`config.mk`:
```
export PLATFORM = asap7
export DESIGN_NAME = cluster_event_tx
export DESIGN_NICKNAME = d
export VERILOG_FILES = /design/src/rtl/cluster_event_tx.sv
export SDC_FILE = /design/constraint.sdc
export NUM_CORES = 1
export LEC_CHECK = 0
export ABC_AREA = 1
export ABC_CLOCK_PERIOD_IN_PS = 492
export BUFFER_PORTS_ARGS = -buffer_cell BUFx4_ASAP7_75t_R
export CAP_MARGIN = 20
export CORE_UTILIZATION = 30
export CORNER = TC
export CTS_BUF_LIST = BUFx8_ASAP7_75t_R
export DETAILED_ROUTE_END_ITERATION = 10
export MAX_ROUTING_LAYER = M5
export PLACE_DENSITY_LB_ADDON = 0.12
export SLEW_MARGIN = 10
export SYNTH_ARGS = -nofsm -noshare
export SYNTH_HDL_FRONTEND = slang
export SYNTH_SLANG_ARGS = --single-unit
```
`constraint.sdc`:
```
# times in ps, capacitances in fF
create_clock -name clk_i -period 492 [get_ports clk_i]
set_input_delay 24.6 -clock clk_i [delete_from_list [all_inputs] [get_ports clk_i]]
set_output_delay 24.6 -clock clk_i [all_outputs]
set_load 2 [all_outputs]
```
`src/rtl/cluster_event_tx.sv`:
```
// Multi-channel event producer feeding a toggle-token slot buffer read from another clock domain.
// Round-robin arbitration across channels; when full, either backpressures or accepts and counts drops.
module cluster_event_tx #(
  parameter int N_CH         = 4,
  parameter int EVNT_WIDTH   = 8,
  parameter int BUFFER_WIDTH = 8,
  parameter int SYNC_STAGES  = 2,
  parameter int DROP_ON_FULL = 0
) (
  input  logic                                   clk_i,
  input  logic                                   rst_ni,
  input  logic [N_CH-1:0]                        evt_valid_i,
  input  logic [N_CH-1:0][EVNT_WIDTH-1:0]        evt_data_i,
  output logic [N_CH-1:0]                        evt_ack_o,
  output logic [BUFFER_WIDTH-1:0]                events_wt_o,
  input  logic [BUFFER_WIDTH-1:0]                events_rp_i,
  output logic [BUFFER_WIDTH-1:0][EVNT_WIDTH-1:0] events_da_o,
  output logic [$clog2(BUFFER_WIDTH):0]          level_o,
  output logic                                   full_o,
  output logic                                   empty_o,
  input  logic                                   clr_drop_i,
  output logic [7:0]                             drop_cnt_o
);

  localparam int IDX_W = $clog2(BUFFER_WIDTH);
  localparam int PTR_W = (N_CH > 1) ? $clog2(N_CH) : 1;
  localparam int LVL_W = IDX_W + 1;

  logic [SYNC_STAGES-1:0][BUFFER_WIDTH-1:0]   rp_sync_q, rp_sync_d;
  logic [BUFFER_WIDTH-1:0]                    wt_q, wt_d;
  logic [BUFFER_WIDTH-1:0][EVNT_WIDTH-1:0]    data_q, data_d;
  logic [IDX_W-1:0]                           wr_idx_q, wr_idx_d;
  logic [PTR_W-1:0]                           rr_ptr_q, rr_ptr_d;
  logic [7:0]                                 drop_q, drop_d;

  logic [BUFFER_WIDTH-1:0] occ;
  logic [LVL_W-1:0]        level;
  logic                    full;
  logic                    grant_vld;
  logic [PTR_W-1:0]        grant_idx;
  logic [PTR_W-1:0]        cand;
  logic                    ack_any;
  logic                    wr_en;
  logic                    drop_en;

  // Slot occupancy is the disagreement between our write token and the synchronised read token.
  always_comb begin
    occ   = wt_q ^ rp_sync_q[SYNC_STAGES-1];
    level = '0;
    for (int unsigned k = 0; k < BUFFER_WIDTH; k++) begin
      level = level + LVL_W'(occ[k]);
    end
    full = occ[wr_idx_q];
  end

  always_comb begin
    grant_vld = 1'b0;
    grant_idx = '0;
    cand      = '0;
    for (int unsigned k = 0; k < N_CH; k++) begin
      cand = PTR_W'((32'(rr_ptr_q) + k) % N_CH);
      if (!grant_vld && evt_valid_i[cand]) begin
        grant_vld = 1'b1;
        grant_idx = cand;
      end
    end
  end

  // Ack is masked during reset so nothing appears accepted while state is being cleared.
  always_comb begin
    evt_ack_o = '0;
    ack_any   = grant_vld && rst_ni && (!full || (DROP_ON_FULL != 0));
    if (ack_any) begin
      evt_ack_o[grant_idx] = 1'b1;
    end
    wr_en   = ack_any && !full;
    drop_en = ack_any && full;
  end

  always_comb begin
    rp_sync_d[0] = events_rp_i;
    for (int unsigned s = 1; s < SYNC_STAGES; s++) begin
      rp_sync_d[s] = rp_sync_q[s-1];
    end

    wt_d     = wt_q;
    data_d   = data_q;
    wr_idx_d = wr_idx_q;
    if (wr_en) begin
      data_d[wr_idx_q] = evt_data_i[grant_idx];
      wt_d[wr_idx_q]   = ~wt_q[wr_idx_q];
      wr_idx_d         = wr_idx_q + 1'b1;
    end

    rr_ptr_d = rr_ptr_q;
    if (ack_any) begin
      rr_ptr_d = PTR_W'((32'(grant_idx) + 1) % N_CH);
    end

    drop_d = drop_q;
    if (clr_drop_i) begin
      drop_d = '0;
    end else if (drop_en && (drop_q != 8'hFF)) begin
      drop_d = drop_q + 8'd1;
    end
  end

  always_ff @(posedge clk_i or negedge rst_ni) begin
    if (!rst_ni) begin
      rp_sync_q <= '0;
      wt_q      <= '0;
      data_q    <= '0;
      wr_idx_q  <= '0;
      rr_ptr_q  <= '0;
      drop_q    <= '0;
    end else begin
      rp_sync_q <= rp_sync_d;
      wt_q      <= wt_d;
      data_q    <= data_d;
      wr_idx_q  <= wr_idx_d;
      rr_ptr_q  <= rr_ptr_d;
      drop_q    <= drop_d;
    end
  end

  assign events_wt_o = wt_q;
  assign events_da_o = data_q;
  assign level_o     = level;
  assign full_o      = full;
  assign empty_o     = (level == '0);
  assign drop_cnt_o  = drop_q;

endmodule

```
---- Word-level counts from Yosys, hierarchy flattened ----
Index checks and enable logic that the tools add are counted.
storage, ports and cells
  register bits after elaboration ......... 101
  input port bits ......................... 47
  output and inout bits ................... 90
  word-level logic and storage cells ...... 87
operators by class
  $add $sub $neg .......................... 13
  $lt $le $gt $ge ......................... 8
  eq/ne operators ......................... 1
  multiplexer cells ....................... 33
  bitwise gates (word level) .............. 2
  reductions and logical operators ........ 16
operator list
  cell                                                         count
  bitwise mux 64 bit                                           1
  two-way mux 8 bit                                            4
  demux 8 bit (select 3 bit)                                   1
  adder 4 x 1 -> 4 bit                                         4
  binary-select mux 8 bit (select 2 bit)                       1
  less-than comparator 2 x 3 -> 1 bit (second input constant)  5
  two-way mux 1 bit                                            12
  logical AND 1 bit                                            10
  adder 8 x 1 -> 8 bit (second input constant)                 1
  binary-select mux 1 bit (select 2 bit)                       4
  bitwise mux 8 bit                                            1
  two-way mux 2 bit                                            4
  != test 8 bit (second input constant)                        1
  bitwise XOR 8 bit                                            1
  binary-select mux 1 bit (select 3 bit)                       2
  adder 2 x 1 -> 2 bit (second input constant)                 2
  adder 2 bit (second input constant)                          2
  adder 3 x 1 -> 4 bit                                         1
  zero test 1 bit                                              4
  zero test 4 bit                                              1
  less-than comparator 3 x 4 -> 1 bit (second input constant)  1
  two-way mux 4 bit                                            1
  adder 2 x 1 -> 3 bit                                         1
  adder 3 x 1 -> 3 bit (second input constant)                 1
  7 further kinds                                              7

---- Depth between registers and ports, before layout ----
Gate-level depths: netlist (run 1).
  depth in word-level cells ............... 18
  depth in mapped cells ................... 13
  depth with buffers taken out ............ 13

---- Worst setup path before layout (run 1) ----
OpenSTA, ideal clock, no wires.
  kind .................................... flip-flop to output port
  from .................................... register wt_q[1], in the netlist events_wt_o[1]
  to ...................................... output port empty_o
  data arrival time ....................... 482.8 ps
  slack ................................... -15.4 ps
  cell stages (with the launch flop) ...... 14
  cells stage by stage .................... DFFASRHQNx1 XNOR2x2 INVx1 FAx1 INVx1 FAx1 INVx1 FAx1 INVx1 AND2x2 INVx1 FAx1 INVx1 AND3x1
on the way
  cells in the longest elaborated chain, start to end .. 9
RTL lines
  element                            line  text
  start: declaration                 30    logic [BUFFER_WIDTH-1:0] wt_q, wt_d;
  start signal: assignment           118   wt_q <= wt_d;
  bitwise XOR 8 bit                  48    occ = wt_q ^ rp_sync_q[SYNC_STAGES-1];
  adder 1 x 1 -> 2 bit               51    level = level + LVL_W'(occ[k]);
  adder 2 x 1 -> 3 bit               51
  adder 3 x 1 -> 4 bit               51
  adder 4 x 1 -> 4 bit (4 in a row)  51
  net level_o[1]                     18    output logic [$clog2(BUFFER_WIDTH):0] level_o,
  zero test 4 bit                    130   assign empty_o = (level == '0);
  end: declaration                   20    output logic empty_o,
The timed path passes the listed nets, and every way through them passes these cells.

---- Final worst setup path (run 1) ----
  from .................................... register wt_q[0], in the netlist events_wt_o[0]
  to ...................................... output port empty_o
on the way
  cells in the longest elaborated chain, start to end .. 9
RTL lines
  element                            line
  bitwise XOR 8 bit                  48
  adder 1 x 1 -> 2 bit               51
  adder 2 x 1 -> 3 bit               51
  adder 3 x 1 -> 4 bit               51
  adder 4 x 1 -> 4 bit (4 in a row)  51
  zero test 4 bit                    130
No other way between the ends.

==> flow_metrics.env, run 1 <==
export IMPL_synth_comb_area_leader="compound AO/OA/AOI/OAI gates"
export IMPL_pre_cts_ws_ps=-5.89
export IMPL_wl_per_cell_um=2.11
export IMPL_setup_viol_count_final=3
export IMPL_cp_max_fo=2
export IMPL_placement_io_buffers=136
export IMPL_fin_cells=959
export IMPL_clkTransAtPathRegs_ps=23
export IMPL_die_w_um=18.7
export IMPL_synth_compound_area_share_pct=27.1
export IMPL_final_common_cell="AOI21x1"
export IMPL_finalClockSkew_ps=4.51
export IMPL_final_hold_viol_count=0
export IMPL_cp_slowest_stage_delay_ps=63
export IMPL_wl_m2_um=785
export IMPL_wl_m4_um=129
export IMPL_clock_latency_ps=57
export IMPL_rsz0062_at_grt="yes"
export IMPL_root_buffer="BUFx8"
export IMPL_via_per_inst=6.16
export IMPL_first_global_vias=5643
export IMPL_hold_depth=3
export IMPL_r2r_start="rr_ptr_q[0]"
export IMPL_final_max_slew_viol_count=0
export IMPL_worstPathArrival_ps=526
export IMPL_pin_count=137
export IMPL_crit_slowest_cell="DFFASRHQNx1"
export IMPL_avgSynthCellArea_um2=0.146
export IMPL_synth_seq_cells=101
export IMPL_status="finished with violations"
export IMPL_end_kind="output pin"
export IMPL_core_area_um2=275
export IMPL_r2r_slack_ps=64
export IMPL_drt_wl_total_um=2020
export IMPL_htree_levels=3
export IMPL_area_delta_synth_final_pct=30.5
export IMPL_drive_gt1_share_pct=31.2
export IMPL_start_util_pct=30.6
export IMPL_drt_iter0_markers=87
export IMPL_post_route_drc_count=0
export IMPL_grt_max_degree=52
export IMPL_cts_tree="built"
export IMPL_setup_worst_path_start_class="register"
export IMPL_ys_types=29
export IMPL_num_antenna_cells=0
export IMPL_synth_simple_gate_area_share_pct=13.9
export IMPL_whs_endpoint="rp_sync_d[12]"
export IMPL_drv_cap=0
export IMPL_place_congestion=0.588
export IMPL_required_ps=467
export IMPL_fin_util_pct=39.9
export IMPL_cts_sinks=101
export IMPL_holdWs_ps=7.02
export IMPL_yosys_warnings=1
export IMPL_crit_type="reg2out"
export IMPL_min_path_type="in2reg"
export IMPL_rows=61
export IMPL_yosysSeqAreaShare_pct=45.6
export IMPL_synth_xor_area_share_pct=2.88
export IMPL_wl_m3_um=1020
export IMPL_numCtsBuffers=9
export IMPL_fin_nets=883
export IMPL_hpwl_um=1510
export IMPL_slew_headroom_pct=51.8
export IMPL_postLayoutSetupSlackWorst_ps=-58.4
export IMPL_worstMarginPinSlew_ps=154
export IMPL_grt_use_total_pct=9.31
export IMPL_period_share_pct=112
export IMPL_overflow=0
export IMPL_via_count=5910
export IMPL_first_pass_iters=4
export IMPL_r2r_end="events_wt_o[6]"
export IMPL_reg2reg_depth=10
export IMPL_synthesis_instances=575
export IMPL_syn_area_um2=84.0
export IMPL_fmax_mhz=1820
export IMPL_die_area_um2=351
export IMPL_clock_path_buffers=2
export IMPL_grt_pass1_wl_um=3100
export IMPL_synthAdderAreaFrac_pct=0.972
export IMPL_min_from="events_rp_i[4]"
export IMPL_dp_cells=917
export IMPL_final_cell_mix="146 x AOI21x1, 131 x BUFx4, 104 x INVx1, 101 x DFFASRHQNx1, 101 x TIEHIx1"
export IMPL_crit_chain="XNOR2x2 > INVx2 > FAx1 > INVx1 > FAx1 > INVx1 > FAx1 > INVx1 > AND2x2 > INVx2 > FAx1 > INVx1 > AND3x1 > BUFx4f"
export IMPL_die_h_um=18.7
export IMPL_final_antenna_net_count=0
export IMPL_period_needed_ps=550
export IMPL_violations="setup timing"
[layer usage]
| metal | vias to the layer above | share of wire (%) | track usage (%) |
|---|---|---|---|
| M1 | 2202 | - | - |
| M2 | 3334 | 39 | 16.1 |
| M3 | 283 | 50 | 14.8 |
| M4 | 91 | 6.4 | 2.03 |
| M5 | 0 | 4.3 | 1.91 |
| M6 | 0 | 0 | - |
| M7 | - | 0 | - |
[kinds of logic after synthesis]
family,after synthesis
AO/OA/AOI/OAI,196
buffers and inverters,145
AND/OR/NAND/NOR,113
flip-flops,101
XOR/XNOR,15
adder cells (fa/ha/maj),4
other,1
[Yosys cell counts (all sizes together)]
cell type / instances / area share, %
FA: 4 / 0.97
XOR2: 10 / 1.9
XNOR2: 5 / 0.95
OAI21: 36 / 5.0
AO22: 1 / 0.16
NAND3: 7 / 1.3
AO21: 4 / 0.42
AO221: 2 / 0.35
AND2: 17 / 1.8
INV: 111 / 5.9
BUF: 34 / 3.6
OA21: 5 / 0.61
DFFASRHQN: 101 / 46
AOI21: 146 / 20
AND3: 6 / 0.62
NOR2: 42 / 5.0
NAND2: 41 / 5.1
TIEHI: 1 / 0.052
AOI22: 1 / 0.17
OAI22: 1 / 0.17
[layout make-up]
class	count	area, um^2
fillers	1406	165
flip-flops and latches	101	38.3
multi-input cells	328	37.7
repair buffers	180	17.7
inverters	111	4.99
tie cells	101	4.42
well taps	122	3.56
clock buffers	9	1.57
clock inverters	7	1.41
[how the worst max path moves through the flow]
stage,startpoint,endpoint,slack [ps]
floorplan,events_wt_o[0],empty_o,-10
global placement,events_wt_o[0],empty_o,0.8
detailed placement,events_wt_o[0],empty_o,-6
CTS,events_wt_o[1],empty_o,-57
global route,events_wt_o[0],empty_o,-85
finish,events_wt_o[0],empty_o,-58
[state kept, by name (all words and copies together) (netlist names)]
| register | cells |
|---|---|
| events_da_o | 64 |
| rr_ptr_q | 2 |
| rp_sync_d | 8 |
| wr_idx_q | 3 |
| events_wt_o | 8 |
| drop_cnt_o | 8 |
| rp_sync_q | 8 |
[critical path, delay by kind of cell (launching register included)]
| family | cells | cell delay (ps) |
|---|---|---|
| adder cells (fa/ha/maj) | 4 | 201 |
| buffers and inverters | 7 | 108 |
| flip-flops | 1 | 63 |
| AND/OR/NAND/NOR | 2 | 53 |
| XOR/XNOR | 1 | 42 |
[metrics by stage]
step           area [um^2]  TNS (ps)
2_1_floorplan         88.4     -9.98
3_3_place_gp           104         0
3_5_place_dp           104     -5.89
4_1_cts                109      -115
5_1_grt                110      -206
6_report               110      -124
[what timing repair did]
action | 4_1_cts | 5_1_grt
setup buffers | 3 | 5
setup endpoints to repair | 4 | 9
pin swaps | 7 | 9
hold endpoints to repair | 16 | 4
hold buffers | 17 | 1
gates cloned | 0 | 0
gates resized for setup | 3 | 9
Power of run 1 is left out: the tool's default activity adds up to more than one toggle a clock period on the data nets, which glitch-free logic cannot reach.
==> run 2, diff against run 1 <==
- PLACE_DENSITY: not set -> 0.53
- PLACE_DENSITY_LB_ADDON: 0.12 -> not set
==> run 2 against run 1 <==
Compared with the run above: the run still ends with setup timing unresolved; sequential share of layout area decreased by 0.21 points; cell area increased by 0.61%; critical endpoint unchanged; final cell count rose by 0.10%; die area unchanged; clock skew is 2.4 ps higher; worst hold slack got worse by 1.8 ps.
==> flow_metrics.env, run 2 (synthesis results as in run 1) <==
export IMPL_wl_m4_um=140
export IMPL_period_needed_ps=554
export IMPL_fmax_mhz=1800
export IMPL_wl_m2_um=819
export IMPL_placement_io_buffers=136
export IMPL_htree_levels=3
export IMPL_setup_viol_count_final=3
export IMPL_crit_type="reg2out"
export IMPL_hold_depth=3
export IMPL_start_util_pct=30.6
export IMPL_clock_latency_ps=60
export IMPL_num_antenna_cells=0
export IMPL_r2r_start="rr_ptr_q[0]"
export IMPL_crit_buf_inv=7
export IMPL_worstPathArrival_ps=530
export IMPL_final_max_slew_viol_count=0
export IMPL_crit_slowest_cell="DFFASRHQNx1"
export IMPL_cts_tree="built"
export IMPL_grt_max_degree=100
export IMPL_drv_cap=0
export IMPL_r2r_slack_ps=53
export IMPL_post_route_drc_count=0
export IMPL_nFillCells=1400
export IMPL_final_hold_viol_count=0
export IMPL_finalClockSkew_ps=6.89
export IMPL_die_h_um=18.7
export IMPL_wl_per_cell_um=2.06
export IMPL_r2r_end="events_wt_o[0]"
export IMPL_pre_cts_ws_ps=-5.38
export IMPL_end_kind="output pin"
export IMPL_final_common_cell="AOI21x1"
export IMPL_hpwl_um=1440
export IMPL_whs_endpoint="rp_sync_d[15]"
export IMPL_via_per_inst=6.23
export IMPL_drive_gt1_share_pct=31.3
export IMPL_period_share_pct=113
export IMPL_place_congestion=0.561
export IMPL_topRoutingLayerUsed="M5"
export IMPL_drt_iter0_markers=135
export IMPL_overflow=0
export IMPL_required_ps=467
export IMPL_area_delta_synth_final_pct=31.3
export IMPL_cp_slowest_stage_delay_ps=65
export IMPL_clock_path_buffers=2
export IMPL_first_pass_iters=4
export IMPL_status="finished with violations"
export IMPL_clkTransAtPathRegs_ps=24
export IMPL_wl_m3_um=914
export IMPL_crit_chain="XNOR2x2 > INVx2 > FAx1 > INVx1 > FAx1 > INVx1 > FAx1 > INVx1 > AND2x2 > INVx2 > FAx1 > INVx1 > AND3x1 > BUFx4f"
export IMPL_cp_top_family="adder cells"
export IMPL_violations="setup timing"
export IMPL_final_antenna_net_count=0
export IMPL_final_cell_mix="146 x AOI21x1, 131 x BUFx4, 104 x INVx1, 101 x DFFASRHQNx1, 101 x TIEHIx1"
export IMPL_min_from="events_rp_i[7]"
export IMPL_grt_pass1_wl_um=3030
export IMPL_numCtsBuffers=9
export IMPL_slew_headroom_pct=42.3
export IMPL_reg2reg_depth=10
export IMPL_via_count=5984
export IMPL_first_global_vias=5554
export IMPL_rows=61
export IMPL_postLayoutSetupSlackWorst_ps=-62.1
export IMPL_largest_reg_flops=64
export IMPL_cts_sinks=101
export IMPL_root_buffer="BUFx8"
export IMPL_grt_use_total_pct=9.16
export IMPL_pin_count=137
export IMPL_core_area_um2=275
export IMPL_fin_nets=884
export IMPL_cp_max_fo=2
export IMPL_rsz0062_at_grt="yes"
export IMPL_die_w_um=18.7
export IMPL_min_path_type="in2reg"
export IMPL_die_area_um2=351
export IMPL_drt_wl_total_um=1980
export IMPL_setup_worst_path_start_class="register"
export IMPL_worstMarginPinSlew_ps=185
run 2: layout make-up:
| class | count | area (um^2) | area share [%] |
|---|---|---|---|
| tie | 101 | 4.42 | 4.00 |
| timing repair buffer | 181 | 17.7 | 16.1 |
| multi-input combinational | 328 | 37.7 | 34.2 |
| inverter | 111 | 4.99 | 4.52 |
| sequential | 101 | 38.3 | 34.7 |
| clock inverter | 7 | 2.03 | 1.84 |
| clock buffer | 9 | 1.57 | 1.43 |
| tap | 122 | 3.56 | 3.22 |
run 2: worst max-delay path by stage:
stage                         startpoint  endpoint  slack (ps)  cells past startpoint
after floorplan           events_wt_o[0]   empty_o         -10                     13
after global placement    events_wt_o[0]   empty_o           4                     14
after detailed placement  events_wt_o[1]   empty_o          -5                     14
after CTS                 events_wt_o[1]   empty_o         -60                     14
after global routing      events_wt_o[1]   empty_o         -93                     14
final                     events_wt_o[1]   empty_o         -62                     14
run 2: worst min-delay path, delay by kind of cell:
kind,cells,cell delay (ps)
buf+inv,3,56
run 2: metal layers:
| metal | up-vias | global-route usage (%) |
|---|---|---|
| M1 | 2204 | - |
| M2 | 3383 | 16.8 |
| M3 | 304 | 13.1 |
| M4 | 93 | 2.19 |
| M5 | 0 | 2.43 |
| M6 | 0 | - |
| M7 | - | - |
run 2: through the flow:
| step | hold WS, ps | std cells | util, % | setup TNS (ps) | cell area [um^2] |
|---|---|---|---|---|---|
| floorplan | 3.44 | 675 | - | -9.98 | 88.4 |
| global placement | 24.7 | 916 | 38.0 | 0 | 104 |
| detailed placement | 24.8 | 916 | 38.0 | -5.38 | 104 |
| CTS | 2.64 | 957 | 40.0 | -131 | 110 |
| global route | 0.125 | 960 | 40.1 | -228 | 110 |
| finish | 5.18 | 960 | 40.1 | -122 | 110 |
run 2: timing repair:
action                     in CTS  in global routing
gates resized for setup         4                  4
setup endpoints to repair       5                  7
pin swaps                       8                  3
hold endpoints to repair       18                  2
setup buffers                   5                  2
hold buffers                   22                  2
Power of run 2 is left out for the same reason.
==> run 3, diff against run 2 <==
- CELL_PAD_IN_SITES_DETAIL_PLACEMENT: not set -> 1
- CELL_PAD_IN_SITES_GLOBAL_PLACEMENT: not set -> 2
- PLACE_DENSITY: 0.53 -> 0.71
==> run 3 against run 2 <==
Compared with the run above: the flow still finishes with violations (setup timing); fmax rose by 1.8%; register-to-register slack better by 8 ps; worst setup slack better by 9.9 ps; utilization fell by 0.33 points; clock skew down 3.2 ps; final cell count is 0.31% lower; worst hold slack worse by 0.89 ps; first-iteration DRC count decreased by 56%; largest cell class unchanged; highest routed layer unchanged.
==> flow_metrics.env, run 3 (synthesis results as in run 1) <==
export IMPL_die_h_um=18.7
export IMPL_root_buffer="BUFx8"
export IMPL_grt_max_degree=54
export IMPL_numCtsBuffers=9
export IMPL_final_common_cell="AOI21x1"
export IMPL_via_count=5811
export IMPL_wl_per_cell_um=2.13
export IMPL_start_util_pct=30.6
export IMPL_crit_chain="XNOR2x2 > INVx2 > FAx1 > INVx1 > FAx1 > INVx1 > FAx1 > INVx1 > AND2x2 > INVx2 > FAx1 > INVx1 > AND3x1 > BUFx4f"
export IMPL_htree_levels=3
export IMPL_setup_viol_count_final=3
export IMPL_worstMarginPinSlew_ps=156
export IMPL_num_antenna_cells=0
export IMPL_period_share_pct=111
export IMPL_final_hold_viol_count=0
export IMPL_cp_max_fo=2
export IMPL_end_kind="output pin"
export IMPL_die_w_um=18.7
export IMPL_largest_reg_flops=64
export IMPL_core_area_um2=275
export IMPL_via_per_inst=6.07
export IMPL_finalClockSkew_ps=3.72
export IMPL_worstPathArrival_ps=520
export IMPL_grt_use_total_pct=9.52
export IMPL_final_cell_mix="146 x AOI21x1, 131 x BUFx4, 105 x INVx1, 101 x DFFASRHQNx1, 101 x TIEHIx1"
export IMPL_final_antenna_net_count=0
export IMPL_setup_worst_path_start_class="register"
export IMPL_period_needed_ps=544
export IMPL_die_area_um2=351
export IMPL_fin_cells=957
export IMPL_grt_pass1_wl_um=3150
export IMPL_drt_iter0_markers=60
export IMPL_place_congestion=0.578
export IMPL_first_pass_iters=4
export IMPL_drv_cap=0
export IMPL_overflow=0
export IMPL_cts_tree="built"
export IMPL_pin_count=137
export IMPL_placement_io_buffers=136
export IMPL_clock_path_buffers=2
export IMPL_violations="setup timing"
export IMPL_first_global_vias=5893
export IMPL_fin_nets=881
export IMPL_area_delta_synth_final_pct=30.2
export IMPL_rsz0062_at_grt="yes"
export IMPL_cp_slowest_stage_delay_ps=64
export IMPL_min_path_type="in2reg"
export IMPL_slew_headroom_pct=51.1
export IMPL_hold_depth=3
export IMPL_required_ps=467
export IMPL_post_route_drc_count=0
export IMPL_cts_sinks=101
export IMPL_final_max_slew_viol_count=0
export IMPL_crit_type="reg2out"
export IMPL_crit_slowest_cell="DFFASRHQNx1"
export IMPL_nFillCells=1689
export IMPL_dp_cells=916
export IMPL_reg2reg_depth=10
export IMPL_status="finished with violations"
export IMPL_postLayoutSetupSlackWorst_ps=-52.2
export IMPL_clkTransAtPathRegs_ps=21
export IMPL_fmax_mhz=1840
export IMPL_drt_wl_total_um=2040
export IMPL_drive_gt1_share_pct=30.9
export IMPL_clock_latency_ps=57
export IMPL_rows=61
export IMPL_hpwl_um=1580
[run 3: cell type report]
type                    count  area, um^2  area share [%]
multi-input cells         328        37.8            34.6
tie cells                 101        4.42            4.04
clock buffers              10        1.75            1.60
flip-flops and latches    101        38.3            35.0
repair buffers            178        17.5            16.0
clock inverters             6        1.08           0.986
inverters                 111        4.97            4.54
well taps                 122        3.56            3.25
[run 3: worst paths after layout]
check / from / slack (ps) / end
max: events_wt_o[1] / -52 / empty_o
min: clr_drop_i / 4 / drop_cnt_o[6]
max reg2reg: rr_ptr_q[0] / 61 / wr_idx_q[2]
min reg2reg: rp_sync_d[15] / 46 / rp_sync_q[15]
max in group asynchronous: rst_ni / 329 / events_wt_o[3]
min in group asynchronous: rst_ni / 16 / drop_cnt_o[6]
[run 3: critical path, delay by kind of cell (launching register included)]
kind / cells / cell delay, ps
XOR/XNOR: 1 / 36
adder cells (fa/ha/maj): 4 / 202
buffers and inverters: 7 / 106
flip-flops: 1 / 64
AND/OR/NAND/NOR: 2 / 53
[run 3: per-layer routing]
metal / vias up / part of all wire (%) / wire length, um / GRT usage [%]
M6: 0 / 0 / 0 / -
M5: 0 / 4.5 / 91 / 2.61
M3: 261 / 52 / 1070 / 15.7
M1: 2198 / - / - / -
M2: 3261 / 38 / 778 / 15.6
M4: 91 / 4.9 / 101 / 1.58
M7: - / 0 / 0 / -
[run 3: stage by stage]
step | instance area, um^2 | TNS (ps) | utilization [%] | hold WS, ps | setup slack, ps
2_1_floorplan | 88.4 | -9.98 | - | 3.44 | -9.98
3_3_place_gp | 104 | 0 | 38.0 | 37.1 | 2.42
3_5_place_dp | 104 | -6.26 | 38.0 | 37.2 | -6.26
4_1_cts | 109 | -118 | 39.6 | 1.58 | -56.7
5_1_grt | 109 | -213 | 39.8 | 1.90 | -79.9
6_report | 109 | -97.5 | 39.8 | 4.30 | -52.2
[run 3: repair_timing]
| item | in CTS | in global routing |
|---|---|---|
| hold buffers | 18 | 1 |
| endpoints found under the setup margin | 4 | 5 |
| setup buffers | 3 | 4 |
| resized for setup | 3 | 5 |
| hold endpoints to repair | 64 | 1 |
| pin swaps | 8 | 2 |
Power of run 3 is left out for the same reason.
